`src/rtl/logic_gates_seq.sv`:
```
// -----------------------------------------------------------------------------
// logic_gates_seq
//   Registered, parametrised bitwise-gate stage. An operand beat (A, B, opcode)
//   is accepted through a valid/ready handshake. One of eight bitwise
//   operations is applied, and the result is held in a one-entry output
//   register until the consumer takes it. The last result can be fed back as
//   operand A (chaining). Zero and parity flags are registered alongside the
//   result, and a free-running counter tallies accepted beats.
//
// Parameters
//   WIDTH   operand/result width in bits (1..32)
//   CNT_W   width of the accepted-beat counter
//
// Ports
//   iClk     in   1      clock, rising edge
//   iRst     in   1      synchronous reset, active-high
//   iValid   in   1      operand beat valid
//   oReady   out  1      beat can be accepted this cycle
//   iA       in   WIDTH  operand A
//   iB       in   WIDTH  operand B
//   iOp      in   3      operation select
//   iChain   in   1      use last result in place of iA
//   oValid   out  1      output register holds an unconsumed result
//   iReady   in   1      consumer takes the result this cycle
//   oResult  out  WIDTH  registered result
//   oZero    out  1      registered flag: oResult == 0
//   oParity  out  1      registered flag: XOR-reduction of oResult
//   oCount   out  CNT_W  accepted beats since reset, modulo 2^CNT_W
// -----------------------------------------------------------------------------
`timescale 1ns/1ps

module logic_gates_seq #(
  parameter int WIDTH = 8,
  parameter int CNT_W = 8
) (
  input  logic             iClk,
  input  logic             iRst,
  input  logic             iValid,
  output logic             oReady,
  input  logic [WIDTH-1:0] iA,
  input  logic [WIDTH-1:0] iB,
  input  logic [2:0]       iOp,
  input  logic             iChain,
  output logic             oValid,
  input  logic             iReady,
  output logic [WIDTH-1:0] oResult,
  output logic             oZero,
  output logic             oParity,
  output logic [CNT_W-1:0] oCount
);

  typedef enum logic [2:0] {
    OP_AND  = 3'd0,
    OP_OR   = 3'd1,
    OP_NOTA = 3'd2,
    OP_NAND = 3'd3,
    OP_NOR  = 3'd4,
    OP_XOR  = 3'd5,
    OP_XNOR = 3'd6,
    OP_PASSB = 3'd7
  } op_t;

  // The output register is either holding an unconsumed result or not.
  typedef enum logic {
    EMPTY = 1'b0,
    FULL  = 1'b1
  } state_t;

  state_t           r_state;
  logic [WIDTH-1:0] r_result;
  logic             r_zero;
  logic             r_parity;
  logic [CNT_W-1:0] r_count;

  logic             w_ready;
  logic             w_accept;
  logic             w_consume;
  logic [WIDTH-1:0] w_a;
  logic [WIDTH-1:0] w_op_res;

  // Ready only looks at the output register, never at iValid, so the
  // upstream source cannot form a combinational loop through this stage.
  // Taking a new beat while the consumer drains the old one gives one beat
  // per cycle.
  assign w_ready   = (r_state == EMPTY) || iReady;
  assign w_accept  = iValid && w_ready;
  assign w_consume = (r_state == FULL) && iReady;

  // Chaining reads the retained result. That value survives consumption and
  // is zero after reset.
  assign w_a = iChain ? r_result : iA;

  // NOTE: every combinational output gets a default before the case, so no
  // path through the block leaves it unassigned and no latch is inferred.
  always_comb begin
    w_op_res = '0;
    unique case (op_t'(iOp))
      OP_AND:   w_op_res = w_a & iB;
      OP_OR:    w_op_res = w_a | iB;
      OP_NOTA:  w_op_res = ~w_a;
      OP_NAND:  w_op_res = ~(w_a & iB);
      OP_NOR:   w_op_res = ~(w_a | iB);
      OP_XOR:   w_op_res = w_a ^ iB;
      OP_XNOR:  w_op_res = ~(w_a ^ iB);
      OP_PASSB: w_op_res = iB;
      default:  w_op_res = '0;
    endcase
  end

  // NOTE: state is updated with non-blocking assignments, so every register
  // here samples pre-edge values regardless of statement order.
  always_ff @(posedge iClk) begin
    if (iRst) begin
      // Reset outranks a same-cycle accept or consume.
      r_state  <= EMPTY;
      r_result <= '0;
      r_zero   <= 1'b1;
      r_parity <= 1'b0;
      r_count  <= '0;
    end else begin
      if (w_accept) begin
        // Covers both EMPTY->FULL and a FULL->FULL drain-and-refill.
        r_state  <= FULL;
        r_result <= w_op_res;
        r_zero   <= (w_op_res == '0);
        r_parity <= ^w_op_res;
        r_count  <= r_count + CNT_W'(1);
      end else if (w_consume) begin
        // Data and flags are kept so a later chain beat can still use them.
        r_state <= EMPTY;
      end
    end
  end

  assign oReady  = w_ready;
  assign oValid  = (r_state == FULL);
  assign oResult = r_result;
  assign oZero   = r_zero;
  assign oParity = r_parity;
  assign oCount  = r_count;

endmodule
```
`config.mk`:
```
export PLATFORM = asap7
export DESIGN_NAME = logic_gates_seq
export DESIGN_NICKNAME = d
export VERILOG_FILES = /design/src/rtl/logic_gates_seq.sv
export SDC_FILE = /design/constraint.sdc
export NUM_CORES = 1
export LEC_CHECK = 0
export BUFFER_PORTS_ARGS = -buffer_cell BUFx4_ASAP7_75t_R
export CAP_MARGIN = 20
export CORE_UTILIZATION = 40
export CORNER = BC
export CTS_CLUSTER_DIAMETER = 50
export DETAILED_ROUTE_END_ITERATION = 8
export PLACE_DENSITY = 0.6
export SLEW_MARGIN = 20
export SYNTH_ARGS = -nofsm -noshare
export SYNTH_HDL_FRONTEND = slang
export SYNTH_SLANG_ARGS = --single-unit
```
`constraint.sdc`:
```
# times in ps, capacitances in fF
create_clock -name iClk -period 490 [get_ports iClk]
set_input_delay 73.5 -clock iClk [delete_from_list [all_inputs] [get_ports iClk]]
set_output_delay 73.5 -clock iClk [all_outputs]
set_load 2 [all_outputs]
```
==> reports/results.tsv, run 1 <==
metric	value	unit
Final nets	280	
routed len/inst	1.44	um
RSZ-0062 raised after global routing	false	
Global Route Usage Sum	0.0583	
commonest non-fill, non-tap cell in the layout	BUFx4	
post-route setup TNS	0	ps
largest net degree at the start of global routing	26	
Slew HR	0.766	
final wirelength	448	um
share of cells above drive strength 1	0.412	
Final setup viols	0	
M2 Track Usage GR	0.133	
# diodes	0	
setup bufs post-CTS	0	
final setup margin	238	ps
num rows	28	
FILL cells	336	
Critical Path Source Type	input pin	
core area	58.8	sq um
Layout Skew	2.27	ps
mapped cell area	24.6	sq um
register bit total from synthesis	19	
Post-Place Setup Slack	199	ps
Power Dens Cells	5930	mW/mm^2
CTS Hold Bufs	0	
Via Count	1895	
M3 usage	0.109	
Num CTS Buffers	3	
Seq/Total Area, Yosys	0.225	
CP required	516	ps
worst IR drop on VDD	0.000958	V
die width	9.84	um
die area	96.8	sq um
dpl hpwl	354	um
CP endpoint kind	register	
GR Overflow Total	0	
routing usage on M4	0.0146	
Clk Latency, worst-skew pair	33	ps
status	finished, final reports clean	
RePlAce Congestion	0.535	
initial core utilization	0.418	
Yosys Warn Count	1	
vias in the first global route	1764	
max-cap violation count	0	
Final Cycle Share	0.514	
CTS max path bufs	2	
grt peak-use layer	M2	
# clock sinks	19	
IO Port Bufs	43	
cts repair resizes	0	
Tightest Pin Transition	75.0	ps
first-pass GRT wire length	756	um
Hold Slack	40.8	ps
CTS tree	built	
syn nets	243	
Period minus WS final	252	ps
H-tree Lvls	1	
Root Driver	BUFx2	
commonest non-fill, non-tap cells in the layout	BUFx4, NAND2x1, INVx1	
DRT antenna net count	0	
Max Slew Vio Count	0	
Leak Pwr	19.6	nW
Clock transition at path regs	23	ps
Worst EP arrival	278	ps
via/cell ratio	6.09	
Hold Vio Cnt, Final	0	
io pins	44	
syn avg cell area	0.112	sq um
Worst Hold Class	register to register	
Setup CP Type	input pin to register	
Mapped Cells	219	
layout overhead on the synthesized area	21.0	%
Iteration-0 DRC Markers	41	
crit path max fanout	24	
Pre-antenna DRT Iters	3	
drt drc	0	
count of different cell masters after synthesis	33	
die height	9.84	um
Max Fclk	3.97	GHz
[power breakdown]
group | switching, W | internal, W
Clock | 0.0000179 | 0.0000109
Combinational | 0.0000377 | 0.0000448
Sequential | 0.00000164 | 0.0000635
[flip-flops by register name, indices dropped and copies added (netlist names)]
register,cells
oCount,8
oResult,8
oParity,1
oValid,1
oZero,1
[through the flow]
| step | total power (W) | area [sq um] | utilization | std cells |
|---|---|---|---|---|
| after global routing | 0.000182 | 29.8 | 0.506 | 311 |
| after global placement | 0.000150 | 29.5 | 0.501 | 307 |
| after CTS | 0.000177 | 29.8 | 0.506 | 311 |
| final | 0.000177 | 29.8 | 0.506 | 311 |
| after detailed placement | 0.000150 | 29.5 | 0.501 | 307 |
| after floorplan | 0.000133 | 24.6 | - | 219 |
[area by class of cell]
| class | instances | area [sq um] | share of cell area |
|---|---|---|---|
| timing repair buffer | 43 | 4.39 | 0.147 |
| tap | 56 | 1.63 | 0.0548 |
| multi-input combinational | 154 | 16.3 | 0.546 |
| clock buffer | 4 | 0.292 | 0.00979 |
| inverter | 35 | 1.66 | 0.0558 |
| sequential | 19 | 5.54 | 0.186 |
[path summary, 6_finish.rpt]
check / from / cells past startpoint / slack (ps) / end
hold reg to reg: oResult[4]$_SDFFE_PP0P_ / 1 / 41 / oResult[4]$_SDFFE_PP0P_
setup / recovery: iOp[2] / 8 / 238 / oParity$_SDFFE_PP0P_
hold / removal: oResult[4]$_SDFFE_PP0P_ / 1 / 41 / oResult[4]$_SDFFE_PP0P_
setup reg to reg: oValid$_SDFFE_PP0P_ / 8 / 267 / oCount[7]$_SDFFE_PP0P_
[cell usage after synthesis, drive strengths merged]
cell type	instances	area share
AND3	24	0.085
AOI21	1	0.0047
OA211	15	0.071
OA21	6	0.025
NOR2	6	0.024
XOR2	2	0.013
AND4	4	0.017
AND2	17	0.063
OR3	6	0.023
AO221	1	0.0065
BUF	11	0.046
NAND2	34	0.12
AOI221	1	0.0083
OR2	3	0.014
AOI22	3	0.018
DFFHQN	19	0.23
OAI21	1	0.0047
INV	35	0.068
OR4	3	0.012
AO32	5	0.024
AOI211	5	0.036
AO21	8	0.028
XNOR2	9	0.060
[worst max-delay path, stage by stage]
cell and delay [ps]:
BUFx4 26, NOR2x2 28, OA211x2 28, OR4x1 33
XOR2x2 29, XNOR2x1 17, XNOR2x1 17, OA21x2 16
[metal layers]
layer  routed length [um]  share of wire
M4                     30          0.067
M2                    193           0.43
M7                      0              0
M3                    200           0.45
M6                      0              0
M5                     23          0.051
[cell families (layout without fill, tap and decap cells)]
family                 Yosys count  after routing  synth area share
AND/OR/NAND/NOR                 97             97             0.362
XOR/XNOR                        11             11            0.0735
buffers and inverters           46             82             0.114
AO/OA/AOI/OAI                   46             46             0.226
flip-flops                      19             19             0.225
No activity file was read; power rests on OpenSTA's default activity.
==> run 2: changes to the inputs <==
PLACE_DENSITY = 0.63   (was 0.6)
clock period = 230 ps   (was 490 ps; I/O delays follow)
==> run 2 against run 1 <==
- first-iteration DRC count up 7.3%
- worst hold slack worse by 30 ps
- count of clock-buffer cells in the layout unchanged
- critical path type is now register to register
- final cell count up 8.4%
- utilization up 4.1 points
- worst setup slack worse by 220 ps
- register-to-register slack worse by 250 ps
- final area up 8.0%
==> reports/results.tsv, run 2 (same netlist as run 1, synthesis figures left out) <==
metric	value	unit
status	finished, final reports clean	
Root Driver	BUFx2	
Via Count	1973	
CP Depth	8	
RePlAce Congestion	0.525	
Worst Setup EP	oParity$_SDFFE_PP0P_	
# clock sinks	19	
initial core utilization	0.418	
Tightest Pin Transition	74.2	ps
Setup CP Type	register to register	
worst IR drop on VDD	0.00221	V
Worst Reg2Reg Path Length in Cells	8	
# diodes	0	
CTS Hold Bufs	0	
worst r2r src	oResult[4]$_SDFFE_PP0P_	
vias in the first global route	1942	
die width	9.84	um
grt peak-use layer	M3	
first-pass GRT wire length	789	um
RSZ-0062 raised after global routing	false	
FILL cells	362	
Slew HR	0.768	
Internal	0.000271	W
num rows	28	
Final setup viols	0	
Critical Path Source Type	register	
Max Fclk	4.77	GHz
largest net degree at the start of global routing	17	
CP startpoint	oResult[4]$_SDFFE_PP0P_	
M3 wire length	228	um
Leak Pwr	21.9	nW
sequential share of power	0.349	
via/cell ratio	5.85	
Comb pwr share	0.496	
wl on M2	185	um
routed len/inst	1.39	um
routing usage on M4	0.0183	
io pins	44	
Worst Hold Class	input pin to register	
crit path max-delay cell type	DFFHQNx1	
dpl hpwl	386	um
drt drc	0	
Pre-antenna DRT Iters	2	
CP endpoint kind	register	
Buf/Inv on CP	1	
family with the most delay on the worst path	XOR/XNOR gates	
Clock transition at path regs	23	ps
Sw Share	0.319	
Num CTS Buffers	3	
M4 Wirelength	36	um
max-cap violation count	0	
cts repair resizes	0	
commonest non-fill, non-tap cell in the layout	BUFx4	
end of the worst register-to-register path	oParity$_SDFFE_PP0P_	
CP required	258	ps
reg-to-reg slack, setup	21	ps
CTS max path bufs	2	
Layout Skew	2.14	ps
final setup margin	20.5	ps
Period minus WS final	209	ps
Max Slew Vio Count	0	
Global Route Usage Sum	0.0604	
H-tree Lvls	1	
post-route setup TNS	0	ps
Power Dens Cells	12400	mW/mm^2
final wirelength	470	um
DRT antenna net count	0	
Clk pwr share	0.155	
die area	96.8	sq um
setup bufs post-CTS	0	
Hold Slack	10.7	ps
die height	9.84	um
Hold Vio Cnt, Final	0	
layout overhead on the synthesized area	30.8	%
GR Overflow Total	0	
Post-Place Setup Slack	-4.24	ps
Clk Latency, worst-skew pair	33	ps
core area	58.8	sq um
Final nets	306	
Final Cycle Share	0.911	
crit path max fanout	3	
M3 usage	0.125	
Critical Path, Cell by Cell	INVx1 > NAND2x1 > OA211x2 > OR4x1 > XOR2x2 > XNOR2x2 > XNOR2x1 > OA21x2	
P_sw	0.000127	W
Worst path max stage delay	43	ps
M2 Track Usage GR	0.125	
share of cells above drive strength 1	0.466	
Worst EP arrival	238	ps
CTS tree	built	
Iteration-0 DRC Markers	44	
IO Port Bufs	43	
commonest non-fill, non-tap cells in the layout	BUFx4, NAND2x1, INVx1	
[run 2: changes by cell type in the layout (fill, tap and decap cells not counted), sizes merged]
cell  before  now
BUF       47   73
[run 2: cell type report]
class                   instances  area (sq um)  share of cell area
multi-input cells             154          16.3               0.505
repair buffers                 69          6.78               0.211
flip-flops and latches         19          5.54               0.172
inverters                      35          1.66              0.0517
well taps                      56          1.63              0.0508
clock buffers                   4         0.292             0.00907
[run 2: per-layer routing]
metal | share of wire | up-vias
M1 | - | 856
M2 | 0.39 | 1008
M3 | 0.49 | 84
M4 | 0.077 | 25
M5 | 0.043 | 0
M6 | 0 | 0
M7 | 0 | -
[run 2: power by group through the flow]
stage / Sequential, W / Clock, W / Combinational (W)
after floorplan: 0.000143 / 0 / 0.000139
after global placement: 0.000144 / 0 / 0.000197
after detailed placement: 0.000144 / 0 / 0.000198
after CTS: 0.000139 / 0.0000620 / 0.000198
after global routing: 0.000139 / 0.0000651 / 0.000205
final: 0.000139 / 0.0000615 / 0.000197
[run 2: worst min path at each step]
stage / endpoint / cells past startpoint / startpoint
3_3_place_gp: oResult[4]$_SDFFE_PP0P_ / 1 / oResult[4]$_SDFFE_PP0P_
6_report: oValid$_SDFFE_PP0P_ / 2 / iRst
4_1_cts: oValid$_SDFFE_PP0P_ / 2 / iRst
3_5_place_dp: oResult[4]$_SDFFE_PP0P_ / 1 / oResult[4]$_SDFFE_PP0P_
5_1_grt: oValid$_SDFFE_PP0P_ / 2 / iRst
2_1_floorplan: oValid$_SDFFE_PP0P_ / 1 / iRst
[run 2: per-stage QoR]
step	instances	utilization	power (W)	cell area [sq um]
after global placement	333	0.542	0.000341	31.9
final	337	0.547	0.000397	32.2
after global routing	337	0.547	0.000410	32.2
after CTS	337	0.547	0.000399	32.2
after detailed placement	333	0.542	0.000342	31.9
after floorplan	219	-	0.000282	24.6
==> run 3: changes to the inputs <==
BUFFER_PORTS_ARGS = default   (was -buffer_cell BUFx4_ASAP7_75t_R)
DONT_BUFFER_PORTS = 1   (was default)
PLACE_DENSITY = 0.56   (was 0.63)
==> run 3 against run 2 <==
- sequential share of layout area grew 3.8 points
- sequential power barely moved
- clock power grew 1%
- power shrank 13%
- utilization is 9.8 points lower
- final cell count fell by 17%
- combinational power shrank 27%
- final area fell by 18%
- worst setup slack got worse by 4.2 ps
- largest cell class unchanged
- largest power group unchanged
- highest routed layer unchanged
==> reports/results.tsv, run 3 (same netlist as run 1, synthesis figures left out) <==
metric	value	unit
Tightest Pin Transition	75.3	ps
Worst EP arrival	243	ps
M3 usage	0.112	
die width	9.84	um
dpl hpwl	365	um
CP endpoint kind	register	
num rows	28	
# clock sinks	19	
die area	96.8	sq um
reg-to-reg slack, setup	16	ps
Global Route Usage Sum	0.0588	
setup bufs post-CTS	0	
Final Non-Filler Cells	280	
drt drc	0	
Final Cell Area	26.4	sq um
final setup margin	16.4	ps
Critical Path Source Type	register	
io pins	44	
Worst Hold Class	input pin to register	
crit path max fanout	3	
post-route setup TNS	0	ps
grt peak-use layer	M2	
Max Slew Vio Count	0	
Overall Power	0.000345	W
Via Count	1792	
Final nets	249	
Final Cycle Share	0.929	
status	finished, final reports clean	
Worst path max stage delay	43	ps
via/cell ratio	6.40	
RSZ-0062 raised after global routing	false	
Period minus WS final	214	ps
Setup CP Type	register to register	
layout overhead on the synthesized area	7.35	%
largest net degree at the start of global routing	26	
Clock transition at path regs	24	ps
Pre-antenna DRT Iters	5	
CTS tree	built	
first-pass GRT wire length	755	um
RePlAce Congestion	0.516	
Power Dens Cells	13100	mW/mm^2
CP required	259	ps
Max Fclk	4.68	GHz
placed insts	274	
IO Port Bufs	0	
Final setup viols	0	
M2 Track Usage GR	0.132	
Layout Skew	2.54	ps
max-cap violation count	0	
DRT antenna net count	0	
final wirelength	461	um
H-tree Lvls	1	
Num CTS Buffers	3	
Iteration-0 DRC Markers	28	
Leak Pwr	16.9	nW
crit path max-delay cell type	DFFHQNx1	
Post-Place Setup Slack	14.1	ps
commonest non-fill, non-tap cells in the layout	NAND2x1, INVx1, AND3x1	
Hold Vio Cnt, Final	0	
# diodes	0	
routing usage on M4	0.0171	
CTS max path bufs	2	
dpl cell area	26.0	sq um
routed len/inst	1.65	um
worst IR drop on VDD	0.00272	V
vias in the first global route	1630	
share of cells above drive strength 1	0.330	
Root Driver	BUFx2	
initial core utilization	0.418	
Clk Latency, worst-skew pair	34	ps
Slew HR	0.765	
die height	9.84	um
commonest non-fill, non-tap cell in the layout	NAND2x1	
core area	58.8	sq um
Critical Path, Cell by Cell	INVx1 > NAND2x1 > OA211x2 > OR4x1 > XOR2x2 > XNOR2x2 > XNOR2x1 > OA21x2	
GR Overflow Total	0	
==> run 3: worst max-delay path: cells and delay by family (launching register included) <==
kind / cells / cell delay, ps
and+or+nand+nor: 2 / 43
xor gates and xnor gates: 3 / 64
AOI/OAI and AO/OA: 2 / 43
buffers and inverters: 1 / 14
DFF: 1 / 43
==> run 3: area by class of cell <==
class	instances	area (sq um)
fillers	345	32.4
inverters	35	1.66
clock buffers	4	0.292
multi-input cells	154	16.3
well taps	56	1.63
flip-flops and latches	19	5.54
repair buffers	12	1.02
==> run 3: metrics by stage <==
step                       util  hold slack (ps)
final                     0.449             2.72
after detailed placement  0.442             29.7
after floorplan               -             29.2
after CTS                 0.449             2.75
after global placement    0.442             29.7
after global routing      0.449             2.19
==> run 3: where the power goes <==
part	total [W]	leakage (nW)	internal, W	switching [W]
clock network	0.0000621	0.174	0.0000233	0.0000388
logic	0.000144	13.7	0.0000782	0.0000654
registers	0.000139	3.06	0.000135	0.00000350
==> run 3: routing by layer <==
layer / routed length, um / part of all wire / vias to the layer above
M5: 27 / 0.059 / 0
M1: - / - / 743
M4: 38 / 0.082 / 27
M7: 0 / 0 / -
M3: 200 / 0.43 / 81
M6: 0 / 0 / 0
M2: 194 / 0.42 / 941
==> run 3: final timing paths <==
check / start / endpoint / depth (start not counted)
max reg2reg: oResult[4]$_SDFFE_PP0P_ / oParity$_SDFFE_PP0P_ / 8
min reg2reg: oResult[4]$_SDFFE_PP0P_ / oResult[4]$_SDFFE_PP0P_ / 1
max: oResult[4]$_SDFFE_PP0P_ / oParity$_SDFFE_PP0P_ / 8
min: iRst / oZero$_SDFFE_PP1P_ / 1
==> run 3: repair_timing <==
item / 4_1_cts / 5_1_grt
hold buffers: 2 / 0
hold endpoints to repair: 2 / 0
gates resized for setup: 0 / 0
